## src/rtl/axi_read_master_mq_pkg.sv

```systemverilog
// Shared constants for the multi-queue AXI read master:
// request word layout, FSM encoding and AXI codes.
package axi_rd_pkg;

  localparam int PROT_LSB  = 0;
  localparam int PROT_W    = 3;
  localparam int CACHE_LSB = 3;
  localparam int CACHE_W   = 4;
  localparam int LOCK_LSB  = 7;
  localparam int LOCK_W    = 2;
  localparam int BURST_LSB = 9;
  localparam int BURST_W   = 2;
  localparam int SIZE_LSB  = 11;
  localparam int SIZE_W    = 2;
  localparam int LEN_LSB   = 13;
  localparam int LEN_W     = 4;
  localparam int ADDR_LSB  = 17;

  localparam logic [1:0] BURST_FIXED = 2'b00;
  localparam logic [1:0] BURST_INCR  = 2'b01;
  localparam logic [1:0] BURST_WRAP  = 2'b10;

  localparam logic [1:0] RESP_OKAY   = 2'b00;
  localparam logic [1:0] RESP_EXOKAY = 2'b01;
  localparam logic [1:0] RESP_SLVERR = 2'b10;
  localparam logic [1:0] RESP_DECERR = 2'b11;

  typedef enum logic {
    AR_IDLE  = 1'b0,
    AR_VALID = 1'b1
  } ar_state_e;

  function automatic int req_w(int idw, int bw);
    return idw + bw + ADDR_LSB;
  endfunction

endpackage

```

## src/rtl/axi_read_master_mq_if.sv

```systemverilog
// AXI read address and read data channels
// between the read master and the interconnect.
interface axi_read_master_mq_if #(
  parameter int tagbits  = 1,
  parameter int BusWidth = 32
) ();

  logic [tagbits-1:0]  ARID;
  logic [BusWidth-1:0] ARADDR;
  logic [3:0]          ARLEN;
  logic [1:0]          ARSIZE;
  logic [1:0]          ARBURST;
  logic [1:0]          ARLOCK;
  logic [3:0]          ARCACHE;
  logic [2:0]          ARPROT;
  logic                ARVALID;
  logic                ARREADY;

  logic [tagbits-1:0]  RID;
  logic [BusWidth-1:0] RDATA;
  logic [1:0]          RRESP;
  logic                RLAST;
  logic                RVALID;
  logic                RREADY;

  modport master (
    output ARID, ARADDR, ARLEN, ARSIZE,
    output ARBURST, ARLOCK, ARCACHE, ARPROT,
    output ARVALID, RREADY,
    input  ARREADY,
    input  RID, RDATA, RRESP, RLAST, RVALID
  );

  modport slave (
    input  ARID, ARADDR, ARLEN, ARSIZE,
    input  ARBURST, ARLOCK, ARCACHE, ARPROT,
    input  ARVALID, RREADY,
    output ARREADY,
    output RID, RDATA, RRESP, RLAST, RVALID
  );

endinterface

```

## src/rtl/axi_read_master_mq_rd_req_fifo.sv

```systemverilog
// Request queue: power-of-two depth, head word
// visible combinationally, push dropped when full.
module rd_req_fifo #(
  parameter int WIDTH = 8,
  parameter int DEPTH = 4
) (
  input  logic             clk_i,
  input  logic             rst_i,
  input  logic             push_i,
  input  logic [WIDTH-1:0] din_i,
  input  logic             pop_i,
  output logic [WIDTH-1:0] head_o,
  output logic             full_o,
  output logic             empty_o
);

  localparam int AW = (DEPTH > 1) ? $clog2(DEPTH) : 1;

  logic [WIDTH-1:0] mem_q [DEPTH];
  logic [AW-1:0]    wr_q, wr_d;
  logic [AW-1:0]    rd_q, rd_d;
  logic [AW:0]      cnt_q, cnt_d;
  logic             do_push, do_pop;

  assign full_o  = (cnt_q == (AW+1)'(DEPTH));
  assign empty_o = (cnt_q == '0);
  assign head_o  = mem_q[rd_q];
  assign do_push = push_i && !full_o;
  assign do_pop  = pop_i && !empty_o;

  always_comb begin
    wr_d  = wr_q;
    rd_d  = rd_q;
    cnt_d = cnt_q;
    if (do_push) wr_d = wr_q + 1'b1;
    if (do_pop)  rd_d = rd_q + 1'b1;
    unique case (1'b1)
      (do_push && !do_pop): cnt_d = cnt_q + 1'b1;
      (do_pop && !do_push): cnt_d = cnt_q - 1'b1;
      default: ;
    endcase
  end

  always_ff @(posedge clk_i) begin
    if (rst_i) begin
      wr_q  <= '0;
      rd_q  <= '0;
      cnt_q <= '0;
    end else begin
      wr_q  <= wr_d;
      rd_q  <= rd_d;
      cnt_q <= cnt_d;
    end
  end

  always_ff @(posedge clk_i) begin
    if (do_push) mem_q[wr_q] <= din_i;
  end

endmodule

```

## src/rtl/axi_read_master_mq.sv

```systemverilog
// Multi-queue AXI read master: round-robin AR issue
// with per-ID burst tracking and R-channel checks.
module axi_read_master_mq
  import axi_rd_pkg::*;
#(
  parameter int NUM_Q      = 2,
  parameter int FIFO_DEPTH = 4,
  parameter int BusWidth   = 32,
  parameter int tagbits    = 1,
  localparam int REQ_W     = req_w(tagbits, BusWidth)
) (
  input  logic                   ACLK,
  input  logic                   ARESET,
  input  logic [NUM_Q-1:0]       q_write,
  input  logic [NUM_Q*REQ_W-1:0] q_din,
  output logic [NUM_Q-1:0]       q_full,
  output logic [NUM_Q-1:0]       q_empty,
  axi_read_master_mq_if.master   axi,
  output logic                   rd_valid,
  output logic [tagbits-1:0]     rd_id,
  output logic [BusWidth-1:0]    rd_data,
  output logic [1:0]             rd_resp,
  output logic                   rd_last,
  output logic                   err_unexp,
  output logic                   err_rlast
);

  localparam int QW  = (NUM_Q > 1) ? $clog2(NUM_Q) : 1;
  localparam int QN  = 1 << QW;
  localparam int NID = 1 << tagbits;
  localparam int IDL = ADDR_LSB + BusWidth;

  logic [REQ_W-1:0] head [QN];
  logic [NUM_Q-1:0] pop;
  logic [QN-1:0]    elig;
  logic             found;
  logic [QW-1:0]    pick;
  logic             ar_hs;
  logic             beat;

  ar_state_e state_q, state_d;

  logic [tagbits-1:0]  arid_q, arid_d;
  logic [BusWidth-1:0] araddr_q, araddr_d;
  logic [3:0]          arlen_q, arlen_d;
  logic [1:0]          arsize_q, arsize_d;
  logic [1:0]          arburst_q, arburst_d;
  logic [1:0]          arlock_q, arlock_d;
  logic [3:0]          arcache_q, arcache_d;
  logic [2:0]          arprot_q, arprot_d;
  logic                arvalid_q, arvalid_d;
  logic [QW-1:0]       sel_q, sel_d;
  logic [QW-1:0]       rr_q, rr_d;
  logic [QW:0]         rr_inc;

  logic [NID-1:0] busy_q, busy_d;
  logic [3:0]     cnt_q [NID];
  logic [3:0]     cnt_d [NID];
  logic [3:0]     exp_q [NID];
  logic [3:0]     exp_d [NID];
  logic           last_exp;

  logic                rdv_q, rdl_q;
  logic [tagbits-1:0]  rdid_q;
  logic [BusWidth-1:0] rddat_q;
  logic [1:0]          rdrsp_q;
  logic                eu_q, eu_d;
  logic                el_q, el_d;

  for (genvar i = 0; i < NUM_Q; i++) begin : g_q
    rd_req_fifo #(
      .WIDTH (REQ_W),
      .DEPTH (FIFO_DEPTH)
    ) u_fifo (
      .clk_i   (ACLK),
      .rst_i   (ARESET),
      .push_i  (q_write[i]),
      .din_i   (q_din[i*REQ_W +: REQ_W]),
      .pop_i   (pop[i]),
      .head_o  (head[i]),
      .full_o  (q_full[i]),
      .empty_o (q_empty[i])
    );
  end

  for (genvar i = NUM_Q; i < QN; i++) begin : g_pad
    assign head[i] = '0;
  end

  assign ar_hs = (state_q == AR_VALID) && axi.ARREADY;
  assign beat  = axi.RVALID && axi.RREADY;

  always_comb begin
    for (int k = 0; k < NUM_Q; k++) begin
      pop[k] = ar_hs && (sel_q == QW'(k));
    end
  end

  // eligibility reads registered busy: a freed ID waits one cycle
  always_comb begin
    elig = '0;
    for (int k = 0; k < NUM_Q; k++) begin
      elig[k] = !q_empty[k] &&
                !busy_q[head[k][IDL +: tagbits]];
    end
  end

  always_comb begin
    logic [QW:0] idx;
    found = 1'b0;
    pick  = '0;
    idx   = '0;
    for (int k = 0; k < NUM_Q; k++) begin
      idx = {1'b0, rr_q} + (QW+1)'(k);
      if (idx >= (QW+1)'(NUM_Q)) begin
        idx = idx - (QW+1)'(NUM_Q);
      end
      if (!found && elig[idx[QW-1:0]]) begin
        found = 1'b1;
        pick  = idx[QW-1:0];
      end
    end
  end

  always_ff @(posedge ACLK) begin
    if (ARESET) state_q <= AR_IDLE;
    else        state_q <= state_d;
  end

  always_comb begin
    state_d = state_q;
    unique case (state_q)
      AR_IDLE:  if (found)       state_d = AR_VALID;
      AR_VALID: if (axi.ARREADY) state_d = AR_IDLE;
      default:                   state_d = AR_IDLE;
    endcase
  end

  assign rr_inc = {1'b0, sel_q} + 1'b1;

  always_comb begin
    logic [REQ_W-1:0] hw;
    hw        = head[pick];
    arid_d    = arid_q;
    araddr_d  = araddr_q;
    arlen_d   = arlen_q;
    arsize_d  = arsize_q;
    arburst_d = arburst_q;
    arlock_d  = arlock_q;
    arcache_d = arcache_q;
    arprot_d  = arprot_q;
    arvalid_d = arvalid_q;
    sel_d     = sel_q;
    rr_d      = rr_q;
    unique case (1'b1)
      (state_q == AR_IDLE) && found: begin
        arid_d    = hw[IDL +: tagbits];
        araddr_d  = hw[ADDR_LSB +: BusWidth];
        arlen_d   = hw[LEN_LSB +: LEN_W];
        arsize_d  = hw[SIZE_LSB +: SIZE_W];
        arburst_d = hw[BURST_LSB +: BURST_W];
        arlock_d  = hw[LOCK_LSB +: LOCK_W];
        arcache_d = hw[CACHE_LSB +: CACHE_W];
        arprot_d  = hw[PROT_LSB +: PROT_W];
        arvalid_d = 1'b1;
        sel_d     = pick;
      end
      ar_hs: begin
        arvalid_d = 1'b0;
        rr_d = (rr_inc == (QW+1)'(NUM_Q)) ?
               '0 : rr_inc[QW-1:0];
      end
      default: ;
    endcase
  end

  always_ff @(posedge ACLK) begin
    if (ARESET) begin
      arid_q    <= '0;
      araddr_q  <= '0;
      arlen_q   <= '0;
      arsize_q  <= '0;
      arburst_q <= '0;
      arlock_q  <= '0;
      arcache_q <= '0;
      arprot_q  <= '0;
      arvalid_q <= 1'b0;
      sel_q     <= '0;
      rr_q      <= '0;
    end else begin
      arid_q    <= arid_d;
      araddr_q  <= araddr_d;
      arlen_q   <= arlen_d;
      arsize_q  <= arsize_d;
      arburst_q <= arburst_d;
      arlock_q  <= arlock_d;
      arcache_q <= arcache_d;
      arprot_q  <= arprot_d;
      arvalid_q <= arvalid_d;
      sel_q     <= sel_d;
      rr_q      <= rr_d;
    end
  end

  assign last_exp = (cnt_q[axi.RID] == exp_q[axi.RID]);

  // issue and completion never target the same ID in one cycle
  always_comb begin
    busy_d = busy_q;
    cnt_d  = cnt_q;
    exp_d  = exp_q;
    eu_d   = 1'b0;
    el_d   = 1'b0;
    if (beat) begin
      if (!busy_q[axi.RID]) begin
        eu_d = 1'b1;
      end else begin
        el_d = (axi.RLAST != last_exp);
        if (axi.RLAST || last_exp) begin
          busy_d[axi.RID] = 1'b0;
          cnt_d[axi.RID]  = '0;
        end else begin
          cnt_d[axi.RID] = cnt_q[axi.RID] + 1'b1;
        end
      end
    end
    if (ar_hs) begin
      busy_d[arid_q] = 1'b1;
      exp_d[arid_q]  = arlen_q;
      cnt_d[arid_q]  = '0;
    end
  end

  always_ff @(posedge ACLK) begin
    if (ARESET) begin
      busy_q <= '0;
      for (int k = 0; k < NID; k++) begin
        cnt_q[k] <= '0;
        exp_q[k] <= '0;
      end
      rdv_q   <= 1'b0;
      rdid_q  <= '0;
      rddat_q <= '0;
      rdrsp_q <= '0;
      rdl_q   <= 1'b0;
      eu_q    <= 1'b0;
      el_q    <= 1'b0;
    end else begin
      busy_q <= busy_d;
      cnt_q  <= cnt_d;
      exp_q  <= exp_d;
      rdv_q  <= beat;
      eu_q   <= eu_d;
      el_q   <= el_d;
      if (beat) begin
        rdid_q  <= axi.RID;
        rddat_q <= axi.RDATA;
        rdrsp_q <= axi.RRESP;
        rdl_q   <= axi.RLAST;
      end
    end
  end

  assign axi.ARID    = arid_q;
  assign axi.ARADDR  = araddr_q;
  assign axi.ARLEN   = arlen_q;
  assign axi.ARSIZE  = arsize_q;
  assign axi.ARBURST = arburst_q;
  assign axi.ARLOCK  = arlock_q;
  assign axi.ARCACHE = arcache_q;
  assign axi.ARPROT  = arprot_q;
  assign axi.ARVALID = arvalid_q;
  assign axi.RREADY  = 1'b1;

  assign rd_valid  = rdv_q;
  assign rd_id     = rdid_q;
  assign rd_data   = rddat_q;
  assign rd_resp   = rdrsp_q;
  assign rd_last   = rdl_q;
  assign err_unexp = eu_q;
  assign err_rlast = el_q;

endmodule

```

## src/flat_wrapper.sv

```systemverilog
// flat-port wrapper written by rule: the top's interface ports become plain ports
module axi_read_master_mq_flat import axi_rd_pkg::*;
#(
  parameter int NUM_Q      = 2,
  parameter int FIFO_DEPTH = 4,
  parameter int BusWidth   = 32,
  parameter int tagbits    = 1,
  localparam int REQ_W     = req_w(tagbits, BusWidth)
)
  (ACLK, ARESET, q_write, q_din, q_full, q_empty, rd_valid, rd_id, rd_data, rd_resp, rd_last, err_unexp, err_rlast, axi_ARID, axi_ARADDR, axi_ARLEN, axi_ARSIZE, axi_ARBURST, axi_ARLOCK, axi_ARCACHE, axi_ARPROT, axi_ARVALID, axi_RREADY, axi_ARREADY, axi_RID, axi_RDATA, axi_RRESP, axi_RLAST, axi_RVALID);
  axi_read_master_mq_if #(.tagbits(tagbits), .BusWidth(BusWidth)) axi_i ();
  input  logic ACLK;
  input  logic ARESET;
  input  logic [NUM_Q-1:0] q_write;
  input  logic [NUM_Q*REQ_W-1:0] q_din;
  output logic [NUM_Q-1:0] q_full;
  output logic [NUM_Q-1:0] q_empty;
  output logic rd_valid;
  output logic [tagbits-1:0] rd_id;
  output logic [BusWidth-1:0] rd_data;
  output logic [1:0] rd_resp;
  output logic rd_last;
  output logic err_unexp;
  output logic err_rlast;
  output wire logic [$bits(axi_i.ARID)-1:0] axi_ARID;
  output wire logic [$bits(axi_i.ARADDR)-1:0] axi_ARADDR;
  output wire logic [$bits(axi_i.ARLEN)-1:0] axi_ARLEN;
  output wire logic [$bits(axi_i.ARSIZE)-1:0] axi_ARSIZE;
  output wire logic [$bits(axi_i.ARBURST)-1:0] axi_ARBURST;
  output wire logic [$bits(axi_i.ARLOCK)-1:0] axi_ARLOCK;
  output wire logic [$bits(axi_i.ARCACHE)-1:0] axi_ARCACHE;
  output wire logic [$bits(axi_i.ARPROT)-1:0] axi_ARPROT;
  output wire logic [$bits(axi_i.ARVALID)-1:0] axi_ARVALID;
  output wire logic [$bits(axi_i.RREADY)-1:0] axi_RREADY;
  input wire logic [$bits(axi_i.ARREADY)-1:0] axi_ARREADY;
  input wire logic [$bits(axi_i.RID)-1:0] axi_RID;
  input wire logic [$bits(axi_i.RDATA)-1:0] axi_RDATA;
  input wire logic [$bits(axi_i.RRESP)-1:0] axi_RRESP;
  input wire logic [$bits(axi_i.RLAST)-1:0] axi_RLAST;
  input wire logic [$bits(axi_i.RVALID)-1:0] axi_RVALID;
  assign axi_ARID = axi_i.ARID;
  assign axi_ARADDR = axi_i.ARADDR;
  assign axi_ARLEN = axi_i.ARLEN;
  assign axi_ARSIZE = axi_i.ARSIZE;
  assign axi_ARBURST = axi_i.ARBURST;
  assign axi_ARLOCK = axi_i.ARLOCK;
  assign axi_ARCACHE = axi_i.ARCACHE;
  assign axi_ARPROT = axi_i.ARPROT;
  assign axi_ARVALID = axi_i.ARVALID;
  assign axi_RREADY = axi_i.RREADY;
  assign axi_i.ARREADY = axi_ARREADY;
  assign axi_i.RID = axi_RID;
  assign axi_i.RDATA = axi_RDATA;
  assign axi_i.RRESP = axi_RRESP;
  assign axi_i.RLAST = axi_RLAST;
  assign axi_i.RVALID = axi_RVALID;
  axi_read_master_mq #(.NUM_Q(NUM_Q), .FIFO_DEPTH(FIFO_DEPTH), .BusWidth(BusWidth), .tagbits(tagbits)) u_core (.ACLK(ACLK), .ARESET(ARESET), .q_write(q_write), .q_din(q_din), .q_full(q_full), .q_empty(q_empty), .axi(axi_i), .rd_valid(rd_valid), .rd_id(rd_id), .rd_data(rd_data), .rd_resp(rd_resp), .rd_last(rd_last), .err_unexp(err_unexp), .err_rlast(err_rlast));
endmodule
```

## config.mk

```make
export PLATFORM = asap7
export DESIGN_NAME = axi_read_master_mq_flat
export DESIGN_NICKNAME = d
export VERILOG_FILES = /design/src/rtl/axi_read_master_mq_pkg.sv /design/src/rtl/axi_read_master_mq_if.sv /design/src/rtl/axi_read_master_mq_rd_req_fifo.sv /design/src/rtl/axi_read_master_mq.sv /design/src/flat_wrapper.sv
export SDC_FILE = /design/constraint.sdc
export NUM_CORES = 1
export LEC_CHECK = 0
export BUFFER_PORTS_ARGS = -buffer_cell BUFx2_ASAP7_75t_R
export CELL_PAD_IN_SITES_DETAIL_PLACEMENT = 1
export CELL_PAD_IN_SITES_GLOBAL_PLACEMENT = 1
export CORE_AREA = 2 2 38.8 39
export CORNER = BC
export CTS_CLUSTER_DIAMETER = 30
export DETAILED_ROUTE_END_ITERATION = 7
export DIE_AREA = 0 0 40.8 41
export HOLD_SLACK_MARGIN = 5.0
export PLACE_DENSITY = 0.49
export SLEW_MARGIN = 10
export SYNTH_ARGS = -nofsm -noshare
export SYNTH_HDL_FRONTEND = slang
export SYNTH_SLANG_ARGS = --single-unit
```

## constraint.sdc

```tcl
# times in ps, capacitances in fF
create_clock -name ACLK -period 480 [get_ports ACLK]
set_input_delay 48 -clock ACLK [delete_from_list [all_inputs] [get_ports ACLK]]
set_output_delay 48 -clock ACLK [all_outputs]
set_load 0.5 [all_outputs]
```

==> results of run 1 <==
-- power by group through the flow --
stage | registers, mW | logic (mW) | clock network (mW)
after CTS | 2.98 | 1.94 | 1.40
after global placement | 3.03 | 1.74 | 0
final | 2.97 | 1.92 | 1.38
after global routing | 3.00 | 2.04 | 1.44
after floorplan | 2.99 | 1.41 | 0
after detailed placement | 3.03 | 1.75 | 0
-- per-layer routing --
metal	up-vias	global-route usage (%)	share of wire [%]
M4	153	1.71	6.1
M6	0	0	0
M5	0	1.18	2.7
M3	829	15.3	51
M1	9925	-	-
M2	14100	15.2	40
M7	-	0	0
-- what timing repair did --
action	4_1_cts	5_1_grt
hold endpoints to repair	446	0
setup buffers	0	0
hold buffers	489	0
setup endpoints to repair	0	0
-- path summary, 6_finish.rpt --
path                                            endpoint  slack [ps]  cells past startpoint
min          u_core.g_q[1].u_fifo.mem_q[3][26]$_DFFE_PP_          11                      4
max                   u_core.axi.ARADDR[14]$_SDFFE_PP0P_          60                      5
max reg2reg           u_core.axi.ARADDR[14]$_SDFFE_PP0P_          60                      5
min reg2reg                    u_core.rd_id$_SDFFE_PP0P_          42                      1
-- logic make-up after synthesis --
group	share of synthesized area, %
compound gates	22.3
xor+xnor	1.00
buf+inv	8.53
flops	46.0
other cells	0.0131
simple gates	22.1
-- flip-flops by register name, summed over array words and instances, names as in the netlist, 3 cells and up, named ones only --
name                     flops
u_core.g_q.u_fifo.mem_q    400
u_core.axi.ARADDR           32
u_core.rd_data              32
u_core.cnt_q                 8
u_core.exp_q                 8
u_core.g_q.u_fifo.cnt_q      6
u_core.axi.ARCACHE           4
u_core.axi.ARLEN             4
u_core.g_q.u_fifo.rd_q       4
u_core.g_q.u_fifo.wr_q       4
u_core.axi.ARPROT            3
-- layout make-up --
cell class,instances,area share (%)
multi-input cells,1600,38.1
clock buffers,50,3.16
repair buffers,757,14.1
flip-flops and latches,529,38.6
clock inverters,6,0.200
inverters,311,3.41
well taps,341,2.48
tie cells,1,0.0109
-- Yosys cell counts, drive strengths merged --
cell,number,area (um^2)
NOR2,361,31.6
NAND2,250,21.9
OR3,110,9.62
AND2,25,2.19
OA21,21,2.14
AND4,5,0.510
NAND3,2,0.321
AOI21,3,0.350
XOR2,7,1.12
OR4,4,0.408
INV,311,13.6
AO21,406,35.5
OAI21,5,0.583
NOR3,2,0.321
BUF,205,15.0
AND5,5,0.583
OR5,1,0.117
OR2,3,0.262
XNOR2,14,2.25
AOI221,1,0.204
OA211,243,28.3
AND3,73,6.39
DFFHQN,529,154
AO211,3,0.700
AOI211,6,1.05
TIEHI,1,0.0437
AO32,50,5.83
-- worst max-delay path, stage by stage (launching register included) --
cell and delay (ps):
DFFHQNx3 81, BUFx6f 39, BUFx6f 53, OA211x2 57, OR3x1 26, AO32x1 23
==> results.toml, run 1 <==
[status]
status = "finished, final reports clean"

[floorplan]
io_pins = 237
initial_utilization_pct = 24.9
rows = 136
fp.dieW_um = 40.8
core_area_um2 = 1350
dieArea_um2 = 1670
fp.dieH_um = 41

[sta]
tns_ps = 0
maxSlewViolCount = 0
setup_violations = 0
rsz0062_at_grt = "no"
hold_violations = 0
max_freq_mhz = 2380
fin_ws_ps = 59.9
timing.slew.headroom_pct = 30.8
post-route-period-util_pct = 87.5
min_period_ps = 420
worst_hold_slack_ps = 11.3
fin_skew_ps = 9.84
tightestPinTransition_ps = 221

[power_and_ir_drop]
ir_worst_vdd_mv = 3.87
p_int_mw = 4.42
p_switching_mw = 1.85
power_frac_comb_pct = 30.7
p_leak_nw = 241
powerDensity_nw_per_um2 = 15700
power_mw = 6.27
swShare_pct = 29.6
clkPwrFrac_pct = 21.9
seqPwrFrac_pct = 47.4

[placed_design]
dpl_cell_area_um2 = 351
dpl.hpwl_um = 6710
place_inst = 3049
gp_congestion = 0.548
portBuffers = 235
post-place-ws_ps = 120

[yosys]
synthesis.area_um2 = 335
syn-num-nets = 2788
synthCells = 2646
synth_seq_cells = 529
yosysSeqAreaShare_pct = 46.0
yosysWarnings = 1
avgSynthCellArea_um2 = 0.127
synthDistinctLibCells = 29

[clocking]
clk_latency_ps = 82
htree_levels = 1
cts_buffers = 30
clk_pin_slew_ps = 15
clock_path_buffers = 3
clock_tree.root_cell = "BUFx8"
cts_tree = "built"
ctsResizeCount = 0
clock_sink_count = 529

[finish]
syn_to_final_growth_pct = 19.4
mostFrequentLayoutCells = "728 x BUFx2, 527 x DFFHQNx1, 406 x AO21x1"
final_util_pct = 29.7
seqCellArea_um2 = 154
n_antenna_cell = 0
drive_gt1_share_pct = 35.0
stdcell_count = 3595
final_common_cell = "BUFx2"
nets = 3372
multi_input_area_um2 = 152
nFillCells = 7358
design_area_um2 = 400

[route]
drc = 0
routedLengthm2_um = 4040
m3RoutedLength_um = 5120
vias = 25000
drtPass1Iterations = 4
dr_wl_m4_um = 611
first_iter_violations = 539
ant_nets = 0
wl_um = 10000
via_per_inst = 6.96
wire_per_inst_um = 2.79

[worst_setup_path]
endpoint_kind = "register"
cp-start-kind = "register"
arrival_ps = 496
required_ps = 556
crit_fanout = 89
crit_type = "reg -> reg"

[grt]
grt_overflow = 0
grt_pass1_vias = 24000
grt_pass1_wl_um = 14500
track_usage_pct = 6.94
grt_start_max_net_pins = 111

[min_path]
hold_class = "in -> reg"
hold_start = "q_din[76]"

[run]
maxCapViolCount = 0
Power figures use the tool's default switching activity.
==> run 2, diff against run 1 <==
--- a/config.mk
+++ b/config.mk
@@ -6,6 +6,7 @@
 export NUM_CORES = 1
 export LEC_CHECK = 0
 export BUFFER_PORTS_ARGS = -buffer_cell BUFx2_ASAP7_75t_R
+export CAP_MARGIN = 10
 export CELL_PAD_IN_SITES_DETAIL_PLACEMENT = 1
 export CELL_PAD_IN_SITES_GLOBAL_PLACEMENT = 1
 export CORE_AREA = 2 2 38.8 39
@@ -14,7 +15,7 @@
 export DETAILED_ROUTE_END_ITERATION = 7
 export DIE_AREA = 0 0 40.8 41
 export HOLD_SLACK_MARGIN = 5.0
-export PLACE_DENSITY = 0.49
+export PLACE_DENSITY_LB_ADDON = 0.25
 export SLEW_MARGIN = 10
 export SYNTH_ARGS = -nofsm -noshare
 export SYNTH_HDL_FRONTEND = slang
==> results.toml, run 2 (synthesized netlist as in run 1, its figures left out) <==
[clocking]
hold_buffers = 490
ctsResizeCount = 0
postCtsSetupRepairBufs = 0
clock_sink_count = 529
clock_path_buffers = 3
clk_pin_slew_ps = 15
clock_tree.root_cell = "BUFx8"
cts_buffers = 30
htree_levels = 1
cts_tree = "built"
clk_latency_ps = 82

[floorplan]
fp.dieH_um = 41
fp.dieW_um = 40.8
io_pins = 237
dieArea_um2 = 1670
rows = 136
initial_utilization_pct = 24.9
core_area_um2 = 1350

[grt]
grt_start_max_net_pins = 136
track_usage_pct = 6.96
grt_util_m3_pct = 15.7
grt_pass1_vias = 24500
use_m2_pct = 14.3
grt_overflow = 0
grt.busiest_layer = "M3"
grt_use_m4_pct = 1.78
grt_pass1_wl_um = 14500

[sta]
fin_ws_ps = 98.9
rsz0062_at_grt = "no"
max_freq_mhz = 2620
maxSlewViolCount = 0
timing.slew.headroom_pct = 20.9
hold_violations = 0
tns_ps = 0
fin_skew_ps = 10.2
tightestPinTransition_ps = 253
post-route-period-util_pct = 79.4
setup_violations = 0
min_period_ps = 381

[worst_setup_path]
crit_fanout = 100
path_common_cell = "BUFx6f"
crit_chain = "BUFx6f -> BUFx16f -> BUFx6f -> OA211x2 -> OR3x1 -> AO32x1"
slowest_stage = "DFFHQNx3"
endpoint_kind = "register"
crit_type = "reg -> reg"
required_ps = 554
cp-start-kind = "register"
slowest_delay_ps = 59
arrival_ps = 455

[power_and_ir_drop]
ir_worst_vdd_mv = 3.84
power_mw = 6.32
p_leak_nw = 244
powerDensity_nw_per_um2 = 15700

[route]
ant_nets = 0
drc = 0
wire_per_inst_um = 2.79
via_per_inst = 6.97
wl_um = 10000
first_iter_violations = 581
drtPass1Iterations = 4
vias = 25100

[min_path]
hold_class = "in -> reg"

[finish]
nets = 3379
mostFrequentLayoutCells = "729 x BUFx2, 527 x DFFHQNx1, 406 x AO21x1"
largest_register = "u_core.g_q.u_fifo.mem_q"
largest_reg_flops = 400
final_common_cell = "BUFx2"
syn_to_final_growth_pct = 20.0
stdcell_count = 3601
drive_gt1_share_pct = 35.2
n_antenna_cell = 0

[placed_design]
dpl.hpwl_um = 6880
place_inst = 3050
gp_congestion = 0.584
post-place-ws_ps = 132
portBuffers = 235

[run]
maxCapViolCount = 0

[status]
status = "finished, final reports clean"
## run 2: changes by cell type in the layout (fill, tap and decap cells not counted), sizes merged
cell / change
INV: +4
BUF: +2
## run 2: metrics by stage
stage          instance area (um^2)  hold slack (ps)  utilization (%)
2_1_floorplan                   335             40.1                -
3_3_place_gp                    351             41.8             26.0
3_5_place_dp                    351             41.5             26.0
4_1_cts                         401             5.06             29.8
5_1_grt                         402             5.11             29.8
6_report                        402             11.1             29.8
## run 2: power by group
group | total, mW | internal (mW) | switching [mW] | leakage [nW]
registers | 2.97 | 2.60 | 0.370 | 82.9
clock network | 1.46 | 0.813 | 0.643 | 14.1
logic | 1.89 | 1.07 | 0.824 | 147
## run 2: layout make-up
| cell class | count | area, um^2 |
|---|---|---|
| tie | 1 | 0.0437 |
| timing repair buffer | 764 | 57.6 |
| tap | 341 | 9.94 |
| sequential | 529 | 154 |
| fill | 7392 | 946 |
| clock inverter | 10 | 1.15 |
| multi-input combinational | 1600 | 152 |
| inverter | 311 | 13.6 |
| clock buffer | 45 | 13.3 |
## run 2: per-layer routing
metal,wire length (um),vias up
M1,-,9938
M2,3770,14000
M3,5220,940
M4,667,196
M5,356,6
M6,0,6
M7,26,-
## run 2: worst paths after layout
kind | cells after the start | end | slack, ps | start
setup / recovery | 6 | u_core.axi.ARADDR[17]$_SDFFE_PP0P_ | 99 | register
hold / removal | 4 | u_core.g_q[1].u_fifo.mem_q[0][42]$_DFFE_PP_ | 11 | q_din[92]
setup reg to reg | 6 | u_core.axi.ARADDR[17]$_SDFFE_PP0P_ | 99 | register
hold reg to reg | 1 | u_core.rd_id$_SDFFE_PP0P_ | 42 | u_core.rd_id$_SDFFE_PP0P_
## run 2: worst max-delay path: cells and delay by family, from the launching register on
family	cells	cell delay, ps
compound gates	2	80
buf+inv	3	108
flops	1	59
simple gates	1	22
==> run 3, diff against run 2 <==
==> constraint.sdc (replaced) <==
# times in ps, capacitances in fF
create_clock -name ACLK -period 340 [get_ports ACLK]
set_input_delay 34 -clock ACLK [delete_from_list [all_inputs] [get_ports ACLK]]
set_output_delay 34 -clock ACLK [all_outputs]
set_load 0.5 [all_outputs]
==> results.toml, run 3 (synthesized netlist as in run 1, its figures left out) <==
[sta]
tns_ps = 0
fin_skew_ps = 8.09
worst_hold_slack_ps = 10.4
timing.slew.headroom_pct = 52.5
post-route-period-util_pct = 85.4
min_period_ps = 290
maxSlewViolCount = 0
max_freq_mhz = 3440
hold_violations = 0
fin_ws_ps = 49.6
tightestPinTransition_ps = 152
setup_violations = 0
rsz0062_at_grt = "no"

[power_and_ir_drop]
p_switching_mw = 2.59
clkPwrFrac_pct = 22.5
swShare_pct = 28.9
power_mw = 8.96
ir_worst_vdd_mv = 5.73
p_int_mw = 6.37
power_frac_comb_pct = 30.6
p_leak_nw = 251
powerDensity_nw_per_um2 = 21700
seqPwrFrac_pct = 46.9

[worst_setup_path]
cp-start-kind = "register"
ff2ff_path_depth = 5
slowest_delay_ps = 68
endpoint_kind = "register"
regToRegEndpoint = "u_core.axi.ARADDR[26]$_SDFFE_PP0P_"
required_ps = 417
r2r_setup_slack_ps = 50
arrival_ps = 367
crit_chain = "BUFx6f -> BUFx16f -> OA211x2 -> OR3x1 -> AO32x1"
crit_fanout = 76
crit_type = "reg -> reg"
slowest_stage = "DFFHQNx3"

[route]
via_per_inst = 6.79
dr_wl_m4_um = 641
first_iter_violations = 575
drc = 0
drtPass1Iterations = 4
routedLengthm2_um = 3880
vias = 25500
ant_nets = 0
m3RoutedLength_um = 5360
wire_per_inst_um = 2.71
wl_um = 10200

[status]
status = "finished, final reports clean"

[floorplan]
io_pins = 237
fp.dieH_um = 41
initial_utilization_pct = 24.9
core_area_um2 = 1350
rows = 136
dieArea_um2 = 1670
fp.dieW_um = 40.8

[clocking]
clk_pin_slew_ps = 14
clk_latency_ps = 81
htree_levels = 1
clock_tree.root_cell = "BUFx8"
cts_tree = "built"
clock_path_buffers = 3
cts_buffers = 30
clock_sink_count = 529

[placed_design]
dpl.hpwl_um = 7050
post-place-ws_ps = 54.2
place_inst = 3068
dpl_cell_area_um2 = 353
portBuffers = 235
gp_congestion = 0.561

[grt]
grt_overflow = 0
grt_start_max_net_pins = 117
grt_pass1_vias = 25200
track_usage_pct = 7.03
grt_pass1_wl_um = 14800

[min_path]
holdPathEnd = "u_core.g_q[0].u_fifo.mem_q[1][49]$_DFFE_PP_"
hold_class = "in -> reg"
hold_start = "q_din[49]"
hold_depth = 5

[finish]
syn_to_final_growth_pct = 23.4
nFillCells = 7429
largest_register = "u_core.g_q.u_fifo.mem_q"
drive_gt1_share_pct = 38.1
design_area_um2 = 414
n_antenna_cell = 0
final_util_pct = 30.7
largest_reg_flops = 400
mostFrequentLayoutCells = "871 x BUFx2, 527 x DFFHQNx1, 406 x AO21x1"
nets = 3534
stdcell_count = 3756
final_common_cell = "BUFx2"

[run]
maxCapViolCount = 0
==> run 3: cell count changes in the layout (fill, tap and decap cells not counted), moves of 3 or more <==
cell,change
BUFx2,+142
BUFx3,+13
BUFx4f,+3
BUFx6f,+5
INVx3,-6
==> run 3: critical path, delay by kind of cell (launching register included) <==
family	cells	cell delay [ps]
AND/OR/NAND/NOR	1	21
flip-flops	1	68
buffers and inverters	2	59
AO/OA/AOI/OAI	2	73
==> run 3: final cells by class <==
class                      count  area [um^2]  share of cell area, %
clock buffer                  51         13.5                   3.27
clock inverter                 4        0.612                  0.148
inverter                     311         13.6                   3.30
multi-input combinational   1600          152                   36.8
sequential                   529          154                   37.3
tap                          341         9.94                   2.40
tie                            1       0.0437                 0.0106
timing repair buffer         919         69.2                   16.7
==> run 3: worst max path at each step <==
stage | from | to | slack, ps | depth (start not counted)
6_report | register | u_core.axi.ARADDR[26]$_SDFFE_PP0P_ | 50 | 5
3_5_place_dp | register | u_core.axi.ARADDR[31]$_SDFFE_PP0P_ | 54 | 7
2_1_floorplan | register | u_core.axi.ARADDR[0]$_SDFFE_PP0P_ | 107 | 8
3_3_place_gp | register | u_core.axi.ARADDR[22]$_SDFFE_PP0P_ | 55 | 7
5_1_grt | register | u_core.axi.ARADDR[14]$_SDFFE_PP0P_ | 39 | 7
4_1_cts | register | u_core.axi.ARADDR[31]$_SDFFE_PP0P_ | 58 | 7
==> run 3: repair_timing <==
action,4_1_cts,5_1_grt
hold buffers,625,6
endpoints found under the setup margin,0,0
gates resized for setup,0,0
setup buffers,0,0
hold endpoints to repair,458,6
==> run 3: metal layers <==
metal | share of wire [%] | track usage (%) | vias up
M4 | 6.3 | 1.85 | 149
M7 | 0 | 0 | -
M1 | - | - | 10200
M6 | 0 | 0 | 0
M2 | 38 | 14.5 | 14300
M3 | 53 | 16.2 | 847
M5 | 2.8 | 1.21 | 0
==> run 3: power by group through the flow <==
stage	Combinational (mW)	Clock [mW]	Sequential, mW
floorplan	1.99	0	4.23
detailed placement	2.43	0	4.28
finish	2.74	2.01	4.20
global placement	2.41	0	4.28
CTS	2.76	2.05	4.21
global route	2.90	2.11	4.24
